$ cat src/rtl/if_fetch_queue.sv
// Instruction-fetch stage: PC register, combinational ROM read and a decoupling fetch queue.
// Optional performance counters are enabled by defining IF_PERF_CNT_EN.
module if_fetch_queue #(
  parameter int unsigned     XLEN     = 32,
  parameter int unsigned     IADDR_W  = 6,
  parameter int unsigned     FQ_DEPTH = 4,
  parameter logic [XLEN-1:0] RESET_PC = '0
) (
  input  logic                        clk,
  input  logic                        clrn,
  input  logic                        stall,
  input  logic [1:0]                  pcsource,
  input  logic [XLEN-1:0]             bpc,
  input  logic [XLEN-1:0]             jpc,
  output logic [IADDR_W-1:0]          imem_addr,
  input  logic [XLEN-1:0]             imem_rdata,
  input  logic                        id_ready,
  output logic                        if_valid,
  output logic [XLEN-1:0]             if_pc,
  output logic [XLEN-1:0]             if_pc4,
  output logic [XLEN-1:0]             if_inst,
  output logic [$clog2(FQ_DEPTH):0]   fq_count,
  output logic                        fq_full,
  output logic [XLEN-1:0]             PC
`ifdef IF_PERF_CNT_EN
  ,
  output logic [31:0]                 perf_fetch,
  output logic [31:0]                 perf_flush,
  output logic [31:0]                 perf_full
`endif
);

  localparam int unsigned PTR_W = $clog2(FQ_DEPTH);
  localparam int unsigned CNT_W = PTR_W + 1;

  logic [XLEN-1:0]  r_pc;
  logic [PTR_W-1:0] r_rd_ptr;
  logic [PTR_W-1:0] r_wr_ptr;
  logic [CNT_W-1:0] r_count;

  logic [XLEN-1:0]  r_mem_pc   [FQ_DEPTH];
  logic [XLEN-1:0]  r_mem_pc4  [FQ_DEPTH];
  logic [XLEN-1:0]  r_mem_inst [FQ_DEPTH];

  logic             w_redirect;
  logic [XLEN-1:0]  w_target_raw;
  logic [XLEN-1:0]  w_target;
  logic [XLEN-1:0]  w_pc4;
  logic             w_empty;
  logic             w_full;
  logic             w_pop;
  logic             w_push;

  assign w_redirect = (pcsource != 2'b00);

  always_comb begin
    w_target_raw = '0;
    unique case (pcsource)
      2'b01:   w_target_raw = bpc;
      2'b10:   w_target_raw = jpc;
      default: w_target_raw = '0;
    endcase
  end

  // Targets are always word aligned.
  assign w_target = w_target_raw & ~(XLEN'(3));
  assign w_pc4    = r_pc + XLEN'(4);

  assign w_empty = (r_count == '0);
  assign w_full  = (r_count == CNT_W'(FQ_DEPTH));
  assign w_pop   = !w_empty && id_ready && !stall && !w_redirect;
  // A pop frees the slot the same cycle, so a full queue can still accept.
  assign w_push  = !w_redirect && !stall && (!w_full || w_pop);

  always_ff @(posedge clk or negedge clrn) begin
    if (!clrn) begin
      r_pc     <= RESET_PC;
      r_rd_ptr <= '0;
      r_wr_ptr <= '0;
      r_count  <= '0;
    end else if (w_redirect) begin
      r_pc     <= w_target;
      r_rd_ptr <= '0;
      r_wr_ptr <= '0;
      r_count  <= '0;
    end else begin
      if (w_push) begin
        r_pc     <= w_pc4;
        r_wr_ptr <= r_wr_ptr + PTR_W'(1);
      end
      if (w_pop) begin
        r_rd_ptr <= r_rd_ptr + PTR_W'(1);
      end
      if (w_push && !w_pop) begin
        r_count <= r_count + CNT_W'(1);
      end else if (w_pop && !w_push) begin
        r_count <= r_count - CNT_W'(1);
      end
    end
  end

  // Storage needs no reset: the head is masked while the queue is empty.
  always_ff @(posedge clk) begin
    if (w_push) begin
      r_mem_pc[r_wr_ptr]   <= r_pc;
      r_mem_pc4[r_wr_ptr]  <= w_pc4;
      r_mem_inst[r_wr_ptr] <= imem_rdata;
    end
  end

  assign imem_addr = r_pc[IADDR_W+1:2];
  assign PC        = r_pc;
  assign fq_count  = r_count;
  assign fq_full   = w_full;
  assign if_valid  = !w_empty;
  assign if_pc     = w_empty ? '0 : r_mem_pc[r_rd_ptr];
  assign if_pc4    = w_empty ? '0 : r_mem_pc4[r_rd_ptr];
  assign if_inst   = w_empty ? '0 : r_mem_inst[r_rd_ptr];

`ifdef IF_PERF_CNT_EN
  logic [31:0] r_perf_fetch;
  logic [31:0] r_perf_flush;
  logic [31:0] r_perf_full;

  // perf_flush keeps counting through stall because redirects override it.
  always_ff @(posedge clk or negedge clrn) begin
    if (!clrn) begin
      r_perf_fetch <= '0;
      r_perf_flush <= '0;
      r_perf_full  <= '0;
    end else begin
      if (w_push) begin
        r_perf_fetch <= r_perf_fetch + 32'd1;
      end
      if (w_redirect) begin
        r_perf_flush <= r_perf_flush + 32'd1;
      end
      if (w_full && !w_pop && !stall) begin
        r_perf_full <= r_perf_full + 32'd1;
      end
    end
  end

  assign perf_fetch = r_perf_fetch;
  assign perf_flush = r_perf_flush;
  assign perf_full  = r_perf_full;
`else
  // Counters absent: no extra state or ports in this build.
`endif

endmodule

$ cat config.mk
export PLATFORM = asap7
export DESIGN_NAME = if_fetch_queue
export DESIGN_NICKNAME = d
export VERILOG_FILES = /design/src/rtl/if_fetch_queue.sv
export SDC_FILE = /design/constraint.sdc
export NUM_CORES = 1
export LEC_CHECK = 0
export ABC_AREA = 1
export BUFFER_PORTS_ARGS = -buffer_cell BUFx4_ASAP7_75t_R
export CAP_MARGIN = 20
export CORE_MARGIN = 2
export CORE_UTILIZATION = 50
export CORNER = BC
export CTS_BUF_LIST = BUFx8_ASAP7_75t_R
export CTS_CLUSTER_DIAMETER = 15
export DETAILED_ROUTE_END_ITERATION = 12
export PLACE_DENSITY_LB_ADDON = 0.1
export SYNTH_ARGS = -nofsm -noshare
export SYNTH_HDL_FRONTEND = slang
export SYNTH_SLANG_ARGS = --single-unit
$ cat constraint.sdc
# times in ps, capacitances in fF
create_clock -name clk -period 290 [get_ports clk]
set_input_delay 29 -clock clk [delete_from_list [all_inputs] [get_ports clk]]
set_output_delay 29 -clock clk [all_outputs]
set_load 1 [all_outputs]
### After elaboration in Yosys (flattened, before gate mapping)

Memories as Yosys holds them, arrays and structs flattened.
Index checks and enable logic that the tools add are counted.

* flip-flop bits (word level): 39
* RAM bits: 384
* input port bits: 102
* output and inout port bits: 139
* word-level logic and storage cells: 49
* memories: 3

* add/sub/neg operators: 5
* equal/unequal tests: 3
* mux-type cells: 15
* reductions and logical operators: 19

Memories
* r_mem_inst: words 4, width 32, rd ports 1, clocked after memory_dff 0, wr ports 1, RTL line 43 `logic [XLEN-1:0] r_mem_inst [FQ_DEPTH];`
* r_mem_pc: words 4, width 32, rd ports 1, clocked after memory_dff 0, wr ports 1, RTL line 41 `logic [XLEN-1:0] r_mem_pc [FQ_DEPTH];`
* r_mem_pc4: words 4, width 32, rd ports 1, clocked after memory_dff 0, wr ports 1, RTL line 42 `logic [XLEN-1:0] r_mem_pc4 [FQ_DEPTH];`

Operator list (count)
* 32-bit 2-to-1 mux: 5
* 32-bit one-hot mux with 2 select lines: 1
* 32-bit by 3-bit adder with 32-bit output (second input constant): 1
* 3-bit 2-to-1 mux: 3
* 2-bit 2-to-1 mux: 4
* 1-bit logical AND: 7
* 1-bit zero test: 6
* 2-bit nonzero test: 3
* 2-bit by 1-bit adder with 2-bit output (second input constant): 2
* 3-bit by 1-bit adder with 3-bit output (second input constant): 1
* 3-bit equality test (second input constant): 1
* 3-bit zero test: 1
* 3-bit nonzero test: 1
* 3-bit by 1-bit subtractor with 3-bit output (second input constant): 1
* 2-bit by 1-bit equality test with 1-bit output (second input constant): 1
* 2-bit equality test (second input constant): 1
* 1-bit 2-to-1 mux: 2
* 1-bit logical OR: 1

### Logic depth before layout (Yosys ltp)

Gate-level depths: netlist of run 1.

* word-level depth: 12
* depth in mapped cells: 10
* depth with buffers taken out: 8

### Least setup slack after synthesis of run 1

No wires, ideal clock.

* path type: register to register
* from: reg r_pc[2] (netlist: PC[2])
* to: mem r_mem_pc4[1][18]
* setup time: 14.5 ps
* data arrival time: 193.8 ps
* required time: 275.5 ps
* slack: 81.6 ps
* cell stages (with the launch flop): 9
* path buffers: 1
* clock period less this slack: 208.4 ps
* path through: DFFASRHQNx1 > BUFx3 > NOR2x2 > NAND2x1 > NOR2x2 > NAND2x1 > AND2x2 > NOR2x1 > OAI21x1

* word-level cells in the longest chain between the ends: 1

Ends and longest elaborated chain
* from (decl): RTL line 36 `logic [XLEN-1:0] r_pc;`
* from (signal assigned): RTL line 82 `r_pc <= w_target;`
* from (signal assigned): RTL line 88 `r_pc <= w_pc4;`
* 32-bit by 3-bit adder with 32-bit output: RTL line 67 `assign w_pc4 = r_pc + XLEN'(4);`
* to (decl): RTL line 42

No other way between the ends.

### Final worst setup path of run 1

* from: reg r_rd_ptr[1]
* to: out if_pc4[24]

* word-level cells in the longest chain between the ends: 2

Ends and longest elaborated chain
* from (decl): RTL line 37 `logic [PTR_W-1:0] r_rd_ptr;`
* from (signal assigned): RTL line 92 `r_rd_ptr <= r_rd_ptr + PTR_W'(1);`
* memory 4 x 32 bit
* 32-bit 2-to-1 mux: RTL line 117 `assign if_pc4 = w_empty ? '0 : r_mem_pc4[r_rd_ptr];`
* to (decl): RTL line 20 `output logic [XLEN-1:0] if_pc4,`

No other way between the ends.

==> results.yml, run 1 <==
setup_path:
  ff2ff_path_depth: 7
  crit_fanout: 94
  cp_slowest_cell: "DFFASRHQNx1"
  crit_family: "compound AO/OA/AOI/OAI gates"
  max_stage_delay_ps: 53
  rrSetupSlack_ps: 4
  arrival_ps: 284
  worst-path-stages: 5
  cp.required_ps: 261
  end_kind: "output port"
  cp_cell_sequence: "BUFx24 -> AO21x1 -> AO21x1 -> AOI21x1 -> BUFx4"
  cp-start-kind: "flip-flop"
  cp.buffers_inverters: 2
  crit_type: "flip-flop to output port"
  cpMostUsedCell: "AO21x1"
grt:
  overflow: 0
  grt_pass1_wl_um: 10700
  grt-busiest-layer: "M2"
  grt_use_m3_pct: 21.5
  grt_usage_pct: 10.5
  grt_pass1_vias: 19144
  grt_use_m2_pct: 23.9
  grt_max_degree: 95
  grtUsagem4_pct: 3.21
synth:
  synth_simple_gate_area_share_pct: 15.9
  ys.flop_type: "DFFHQNx1"
  synth_top_cell_by_area: "DFFHQNx1"
  yosys.area_share.adder_pct: 0
  syn_inst: 2173
  synth_area_sq_um: 287
  yosysWarnings: 1
  avgSynthCellArea_sq_um: 0.132
  synth_compound_area_share_pct: 34.7
  synth_top_area_share_pct: 37.4
  ys_seq_elements: 405
  ys_types: 32
  ys_seq_area_share_pct: 42.3
  yosys-top-cells-area: "DFFHQNx1 (37%), AO21x1 (18%), OAI21x1 (9.9%)"
  synth_comb_area_leader: "compound AO/OA/AOI/OAI gates"
  synth_xor_area_share_pct: 0.727
  async_flop_share_pct: 9.14
detailed_routing:
  initialDrtViolationCount: 441
  routed_wl_um: 7030
  avgViaCountPerCell: 7.69
  dr.pass1.iters: 4
  drc: 0
  final_antenna_net_count: 0
  vias: 20797
  wl_per_cell_um: 2.60
timing:
  post-route-min-period_ps: 313
  hold_viol_final: 0
  final.setup.worst_slack_ps: -22.6
  drv_slew: 0
  holdWs_ps: 6.39
  maxSlewHeadroom_pct: 49.9
  worst_pin_slew_ps: 160
  rsz0062_at_grt: "yes"
  setup_violations: 48
  period_share_pct: 108
  clock_skew_ps: 4.89
  max_freq_ghz: 3.20
floorplan:
  core_area_sq_um: 567
  rows: 88
  ioPinCount: 241
  die_w_um: 28.0
  die_area_sq_um: 781
  start_util_pct: 50.6
  die_h_um: 28.0
power_and_ir_drop:
  peakVddDrop_mv: 4.17
  p_per_area_nw_per_um2: 16400
  p_leak_uw: 0.210
place:
  post-dp-hpwl_um: 4490
  io_buffer_count: 230
  gp_congestion: 0.560
  placed_cells_incl_taps: 2480
  pre_cts_ws_ps: 28.8
clock_network:
  tritoncts: "done"
  clk_pin_slew_ps: 12
  h-tree-depth: 2
  clk_latency_ps: 67
  cts_buffer_depth: 3
  cts_sinks: 405
  numCtsBuffers: 49
  clock-root-buffer: "BUFx8"
final_layout:
  syn_to_final_growth_pct: 16.0
  layout.nets: 2597
  fill_cells: 3078
  diodes: 0
  instances_no_fill: 2703
  drive_gt1_share_pct: 21.9
outcome:
  violations: "setup timing"
  status: "finished with violations"
hold_path:
  worstHoldPathCells: 5
  hold_class: "input pin to flip-flop"
job:
  maxCapViolCount: 0
## registers in the layout, indices dropped and copies added, names as in the netlist
| name | cells |
|---|---|
| fq_count | 3 |
| r_mem_pc | 120 |
| r_mem_inst | 128 |
| r_wr_ptr | 2 |
| r_rd_ptr | 2 |
| PC | 30 |
| r_mem_pc4 | 120 |
## report_power, final
group / switching [uW] / total (uW) / internal (uW)
sequential: 230 / 2780 / 2550
clock: 762 / 1670 / 903
combinational: 472 / 1020 / 547
total: 1460 / 5470 / 4000
## synth_stat cells (2+ instances only)
cell type and n:
AND2x2 35, OA21x2 4, NOR2x1 219, AO21x1 589
AO221x1 2, BUFx4f 3, BUFx3 26, INVx2 5
XOR2x2 13, AO22x1 28, BUFx2 155, OAI21x1 243
NOR3x1 3, NOR2x2 3, NAND3x1 14, AND3x1 10
INVx1 56, AO31x2 3, DFFASRHQNx1 37, BUFx6f 9
NAND2x1 216, AOI21x1 123, DFFHQNx1 368
## worst min-delay path: cells and delay by family
kind / cells / cell delay (ps)
buffers and inverters: 2 / 28
AOI/OAI and AO/OA: 3 / 27
## metrics by stage
stage / utilization, % / area [sq um] / power [uW] / TNS [ps]
after global routing: 58.7 / 333 / 5620 / -640
after detailed placement: 54.5 / 309 / 3820 / 0
final: 58.7 / 333 / 5470 / -529
after CTS: 58.2 / 330 / 5480 / 0
after floorplan: - / 289 / 3620 / 0
after global placement: 54.5 / 309 / 3810 / 0
## metal layers
layer  wire (um)  share of wire (%)  vias to the layer above
M3          3430                 49                     1118
M4           698                9.9                      201
M7             0                  0                        -
M6             0                  0                        0
M2          2690                 38                    11518
M5           204                2.9                        2
M1             -                  -                     7958
## layout make-up
type | instances | area, sq um | share of cell area (%)
clock buffers | 57 | 9.97 | 3.00
clock inverters | 26 | 1.20 | 0.359
inverters | 61 | 3.03 | 0.911
multi-input cells | 1512 | 148 | 44.4
flip-flops and latches | 405 | 121 | 36.5
well taps | 176 | 5.13 | 1.54
tie cells | 43 | 1.88 | 0.565
repair buffers | 422 | 42.4 | 12.7
repair inverters | 1 | 0.0583 | 0.0175
## cell usage in the layout (no fill, tap or decap), drive strengths merged
master     instances
AO21             589
BUF              479
DFFHQN           368
OAI21            243
NOR2             222
NAND2            216
AOI21            123
INV               87
DFFASRHQN         37
TIEHI             37
AND2              35
AO22              28
NAND3             14
XOR2              13
AND3              12
TIELO              6
OA21               4
NOR3               3
AO31               3
AO221              2
OAI22              1
OR4                1
OR2                1
AND4               1
AOI22              1
CKINVDC            1
## cell families (layout without fill, tap and decap cells)
group,after synthesis,after routing
AO/OA/AOI/OAI,994,994
AND/OR/NAND/NOR,504,505
flip-flops,405,405
buffers and inverters,255,567
XOR/XNOR,13,13
other,2,43
## final timing paths
check                             endpoint       startpoint
hold / removal                      PC[10]          bpc[10]
max in group asynchronous           PC[24]             clrn
setup reg to reg           r_mem_pc[1][18]      fq_count[1]
setup / recovery                if_pc4[24]      r_rd_ptr[1]
min in group asynchronous      fq_count[1]             clrn
hold reg to reg            r_mem_pc[1][13]  r_mem_pc[1][13]
## what timing repair did
item | 4_1_cts | 5_1_grt
setup buffers | 4 | 12
endpoints found under the setup margin | 92 | 68
pin swaps | 2 | 15
hold buffers | 114 | 1
endpoints found under the hold margin | 191 | 1
gates resized for setup | 3 | 20
gates cloned | 4 | 5
(Power assumes the default switching activity.)
==> run 2: changes to the inputs <==
--- a/config.mk
+++ b/config.mk
@@ -5,7 +5,7 @@
 export SDC_FILE = /design/constraint.sdc
 export NUM_CORES = 1
 export LEC_CHECK = 0
-export ABC_AREA = 1
+export ABC_AREA = 0
 export BUFFER_PORTS_ARGS = -buffer_cell BUFx4_ASAP7_75t_R
 export CAP_MARGIN = 20
 export CORE_MARGIN = 2
==> results.yml, run 2 <==
synth:
  yosysWarnings: 1
  ys_types: 38
  avgSynthCellArea_sq_um: 0.127
  synth_top_cell_by_area: "DFFHQNx1"
  ys_seq_elements: 405
  syn_inst: 2253
  synth_common_cells: "DFFHQNx1 (368), NAND2x1 (260), AO21x1 (255)"
  yosys-top-cells-area: "DFFHQNx1 (38%), OA21x2 (8.7%), NAND2x1 (8.0%)"
  async_flop_share_pct: 9.14
  ys_seq_area_share_pct: 42.5
  synth_most_common_cell: "DFFHQNx1"
  ys.flop_type: "DFFHQNx1"
  synth_area_sq_um: 285
  synth_top_area_share_pct: 37.6
floorplan:
  die_w_um: 27.9
  start_util_pct: 51.0
  die_h_um: 27.9
  die_area_sq_um: 778
  core_area_sq_um: 559
  rows: 87
  ioPinCount: 241
setup_path:
  max_stage_delay_ps: 51
  cp_cell_sequence: "BUFx24 -> NAND2x1 -> OA211x2 -> OA21x2 -> BUFx4"
  cp.required_ps: 261
  crit-reg2reg-launch: "fq_count[1]"
  rrSetupSlack_ps: 19
  endpoint: "if_inst[4]"
  end_kind: "output port"
  cp_slowest_cell: "DFFASRHQNx1"
  crit_type: "flip-flop to output port"
  startpoint: "r_rd_ptr[0]"
  r2r-end: "r_mem_pc[3][28]"
  arrival_ps: 288
  crit_fanout: 116
  ff2ff_path_depth: 5
  cp-start-kind: "flip-flop"
outcome:
  status: "finished with violations"
  violations: "setup timing"
clock_network:
  tritoncts: "done"
  numCtsBuffers: 47
  clk_latency_ps: 66
  cts_buffer_depth: 3
  h-tree-depth: 2
  cts_sinks: 405
  clock-root-buffer: "BUFx8"
  clk_pin_slew_ps: 12
detailed_routing:
  wl_per_cell_um: 2.64
  avgViaCountPerCell: 7.74
  initialDrtViolationCount: 555
  wl_m4_um: 876
  m2_length_um: 2770
  routed_wl_um: 7330
  drc: 0
  routed-wl-m3_um: 3470
  dr.pass1.iters: 4
  vias: 21477
  final_antenna_net_count: 0
grt:
  grt_max_degree: 117
  grt_pass1_vias: 19092
  grt_usage_pct: 10.8
  overflow: 0
  grt_pass1_wl_um: 10800
timing:
  drv_slew: 0
  rsz0062_at_grt: "yes"
  holdWs_ps: 5.01
  max_freq_ghz: 3.16
  setup_violations: 70
  worst_pin_slew_ps: 176
  final.setup.worst_slack_ps: -26.8
  hold_viol_final: 0
  period_share_pct: 109
  maxSlewHeadroom_pct: 45.1
  clock_skew_ps: 4.76
  post-route-min-period_ps: 317
power_and_ir_drop:
  peakVddDrop_mv: 4.39
  p_per_area_nw_per_um2: 16300
  internal_power_uw: 4060
  swShare_pct: 25.7
  clock_power_share_pct: 28.5
  pwr-share-comb_pct: 21.7
  power.total_uw: 5470
  seqPwrFrac_pct: 49.8
  p_leak_uw: 0.234
  p_switching_uw: 1410
place:
  gp_congestion: 0.593
  post-dp-hpwl_um: 4680
  placed_area_sq_um: 308
  io_buffer_count: 230
final_layout:
  regMostFlops: "r_mem_inst"
  diodes: 0
  layout_common_cells: "DFFHQNx1 (368), AO21x1 (254), OA21x2 (243), INVx1 (240), NAND2x1 (236)"
  drive_gt1_share_pct: 43.7
  largest_register_ffs: 128
  syn_to_final_growth_pct: 17.3
  stdcell_area_sq_um: 335
  largestRegisters: "r_mem_inst: 128 flops, r_mem_pc4: 120 flops, r_mem_pc: 120 flops"
  final_common_cell: "DFFHQNx1"
  layout.nets: 2681
hold_path:
  min-delay-start: "bpc[24]"
  hold_class: "input pin to flip-flop"
job:
  maxCapViolCount: 0
## run 2: cell types whose count changed in the layout (fill, tap and decap cells not counted), moves of 88 or more
cell / before / now
OAI21x1: 243 / 11
AND2x2: 33 / 136
OA21x2: 4 / 243
OA211x2: 0 / 191
AO21x1: 589 / 254
INVx1: 78 / 240
NOR2x1: 218 / 121
OR3x1: 0 / 88
AOI21x1: 123 / 5
## run 2: worst min-delay path by stage
| stage | endpoint | slack (ps) | cells past startpoint |
|---|---|---|---|
| after floorplan | PC[10] | 12 | 0 |
| after global placement | r_mem_pc4[3][24] | 35 | 1 |
| after detailed placement | r_mem_pc4[3][24] | 35 | 1 |
| after CTS | PC[24] | 0.3 | 5 |
| after global routing | PC[24] | 0.6 | 5 |
| final | PC[24] | 5 | 5 |
## run 2: cell type report
cell class	count	area (sq um)
clock buffer	52	9.10
clock inverter	20	0.889
fill	3010	225
inverter	222	9.72
multi-input combinational	1431	142
sequential	405	121
tap	174	5.07
tie	43	1.88
timing repair buffer	429	44.9
## run 2: kinds of logic after synthesis
kind of cell	count (synthesis)	synth area share (%)
AOI/OAI and AO/OA	743	27.0
and+or+nand+nor	668	20.9
buffers and inverters	416	8.45
DFF	405	42.5
xor gates and xnor gates	19	1.07
other	2	0.0307
## run 2: critical path, delay by kind of cell, from the launching register on
kind,cells,cell delay (ps)
AOI/OAI and AO/OA,2,39
buffers and inverters,2,47
DFF,1,51
and+or+nand+nor,1,31
## run 2: through the flow
step                setup WS, ps  cells  util (%)  setup TNS, ps
finish                     -26.8   2776      59.8           -474
global route               -43.5   2776      59.8          -1382
CTS                         1.58   2751      58.6              0
detailed placement          45.4   2556      55.1              0
global placement            45.3   2556      55.1              0
floorplan                   61.6   2294         -              0
## run 2: timing repair
action / 4_1_cts / 5_1_grt
pin swaps: 1 / 33
hold endpoints to repair: 189 / 0
gates cloned: 2 / 12
setup buffers: 5 / 14
endpoints found under the setup margin: 84 / 73
hold buffers: 116 / 0
resized for setup: 5 / 86
## run 2: power by group through the flow
stage / Clock [uW] / Sequential, uW / Combinational [uW]
3_5_place_dp: 0 / 2780 / 1120
6_report: 1560 / 2720 / 1190
3_3_place_gp: 0 / 2770 / 1110
2_1_floorplan: 0 / 2750 / 906
4_1_cts: 1570 / 2720 / 1170
5_1_grt: 1630 / 2740 / 1240
## run 2: layer usage
metal / global-route usage [%] / vias up / part of all wire, %
M2: 25.1 / 11782 / 38
M1: - / 8149 / -
M5: 2.30 / 2 / 2.9
M7: 0 / - / 0
M6: 0 / 0 / 0.014
M4: 3.71 / 196 / 12
M3: 21.6 / 1348 / 47
==> run 3: changes to the inputs <==
--- a/config.mk
+++ b/config.mk
@@ -11,10 +11,11 @@
 export CORE_MARGIN = 2
 export CORE_UTILIZATION = 50
 export CORNER = BC
-export CTS_BUF_LIST = BUFx8_ASAP7_75t_R
+export CTS_BUF_LIST = BUFx4_ASAP7_75t_R BUFx8_ASAP7_75t_R
 export CTS_CLUSTER_DIAMETER = 15
 export DETAILED_ROUTE_END_ITERATION = 12
 export PLACE_DENSITY_LB_ADDON = 0.1
+export SKIP_CTS_REPAIR_TIMING = 1
 export SYNTH_ARGS = -nofsm -noshare
 export SYNTH_HDL_FRONTEND = slang
 export SYNTH_SLANG_ARGS = --single-unit
==> results.yml, run 3 (synthesized netlist as in run 2, its figures left out) <==
place:
  gp_congestion: 0.593
  post-dp-hpwl_um: 4680
  pre_cts_ws_ps: 45.4
  placed_cells_incl_taps: 2556
  io_buffer_count: 230
clock_network:
  clk_pin_slew_ps: 12
  cts_sinks: 405
  cts_buffer_depth: 3
  h-tree-depth: 2
  tritoncts: "done"
  clk_latency_ps: 66
  clock-root-buffer: "BUFx8"
  numCtsBuffers: 47
setup_path:
  crit_type: "flip-flop to output port"
  arrival_ps: 272
  end_kind: "output port"
  cp.required_ps: 261
  crit_fanout: 58
  cp-start-kind: "flip-flop"
timing:
  setup_tns_ps: -21.4
  setup_violations: 3
  period_share_pct: 104
  maxSlewHeadroom_pct: 44.7
  holdWs_ps: 5.12
  clock_skew_ps: 4.88
  worst_pin_slew_ps: 177
  drv_slew: 0
  hold_viol_final: 0
  post-route-min-period_ps: 301
  max_freq_ghz: 3.32
  final.setup.worst_slack_ps: -10.9
  rsz0062_at_grt: "yes"
detailed_routing:
  final_antenna_net_count: 0
  wl_m4_um: 920
  routed_wl_um: 7350
  dr.pass1.iters: 4
  routed-wl-m3_um: 3460
  m2_length_um: 2740
  vias: 21564
  avgViaCountPerCell: 7.80
  drc: 0
  wl_per_cell_um: 2.66
  initialDrtViolationCount: 568
floorplan:
  die_w_um: 27.9
  rows: 87
  die_area_sq_um: 778
  ioPinCount: 241
  die_h_um: 27.9
  core_area_sq_um: 559
  start_util_pct: 51.0
final_layout:
  largest_register_ffs: 128
  regMostFlops: "r_mem_inst"
  layout_common_cells: "DFFHQNx1 (368), AO21x1 (254), BUFx4 (248), NAND2x1 (244), OA21x2 (243)"
  final_common_cell: "DFFHQNx1"
  multi_input_area_sq_um: 141
  postLayoutCoreUtil_pct: 59.5
  syn_to_final_growth_pct: 16.8
  seqCellArea_sq_um: 121
  drive_gt1_share_pct: 43.8
  instances_no_fill: 2763
  largestRegisters: "r_mem_inst: 128 flops, r_mem_pc4: 120 flops, r_mem_pc: 120 flops"
  layout.nets: 2668
  fill_cells: 2982
  diodes: 0
job:
  maxCapViolCount: 0
grt:
  grt_pass1_vias: 18427
  grt_max_degree: 117
  grt_pass1_wl_um: 10500
  grt_usage_pct: 10.5
  overflow: 0
power_and_ir_drop:
  p_per_area_nw_per_um2: 16800
  p_leak_uw: 0.231
  peakVddDrop_mv: 4.72
hold_path:
  hold_class: "input pin to flip-flop"
outcome:
  status: "finished with violations"
  violations: "setup timing"
==> run 3: report_power, final <==
group          switching, uW  internal [uW]
clock                    732            953
combinational            475            705
sequential               194           2530
==> run 3: metrics by stage <==
| step | total power, uW | area [sq um] |
|---|---|---|
| floorplan | 3660 | 287 |
| global placement | 3890 | 308 |
| detailed placement | 3900 | 308 |
| CTS | 5540 | 319 |
| global route | 5730 | 333 |
| finish | 5590 | 333 |
==> run 3: final cells by class <==
class | instances | area share, %
clock inverter | 2 | 0.0306
sequential | 405 | 36.4
multi-input combinational | 1431 | 42.4
timing repair buffer | 416 | 12.9
inverter | 222 | 2.92
tap | 174 | 1.52
clock buffer | 70 | 3.28
tie | 43 | 0.565
==> run 3: final timing paths <==
path	slack, ps	to	cells after the start	startpoint
min in group asynchronous	14	PC[21]	3	clrn
hold / removal	5	PC[24]	5	bpc[24]
max in group asynchronous	245	fq_count[2]	3	clrn
setup / recovery	-11	if_inst[22]	6	r_rd_ptr[0]
hold reg to reg	35	r_mem_pc4[3][24]	1	r_mem_pc4[3][24]
setup reg to reg	20	r_mem_pc[3][28]	5	fq_count[1]
==> run 3: critical path, cell delays in order, from the launching register on <==
cell,delay (ps)
DFFASRHQNx1,44
BUFx3,22
BUFx24,25
NAND2x1,24
OA211x2,22
OA21x2,16
BUFx4,17
==> run 3: routing by layer <==
layer / vias to the layer above / track usage (%) / share of wire, %
M1: 8123 / - / -
M6: 0 / 0 / 0
M4: 186 / 4.19 / 13
M7: - / 0 / 0
M5: 0 / 2.34 / 3.0
M2: 11832 / 24.1 / 37
M3: 1423 / 20.8 / 47
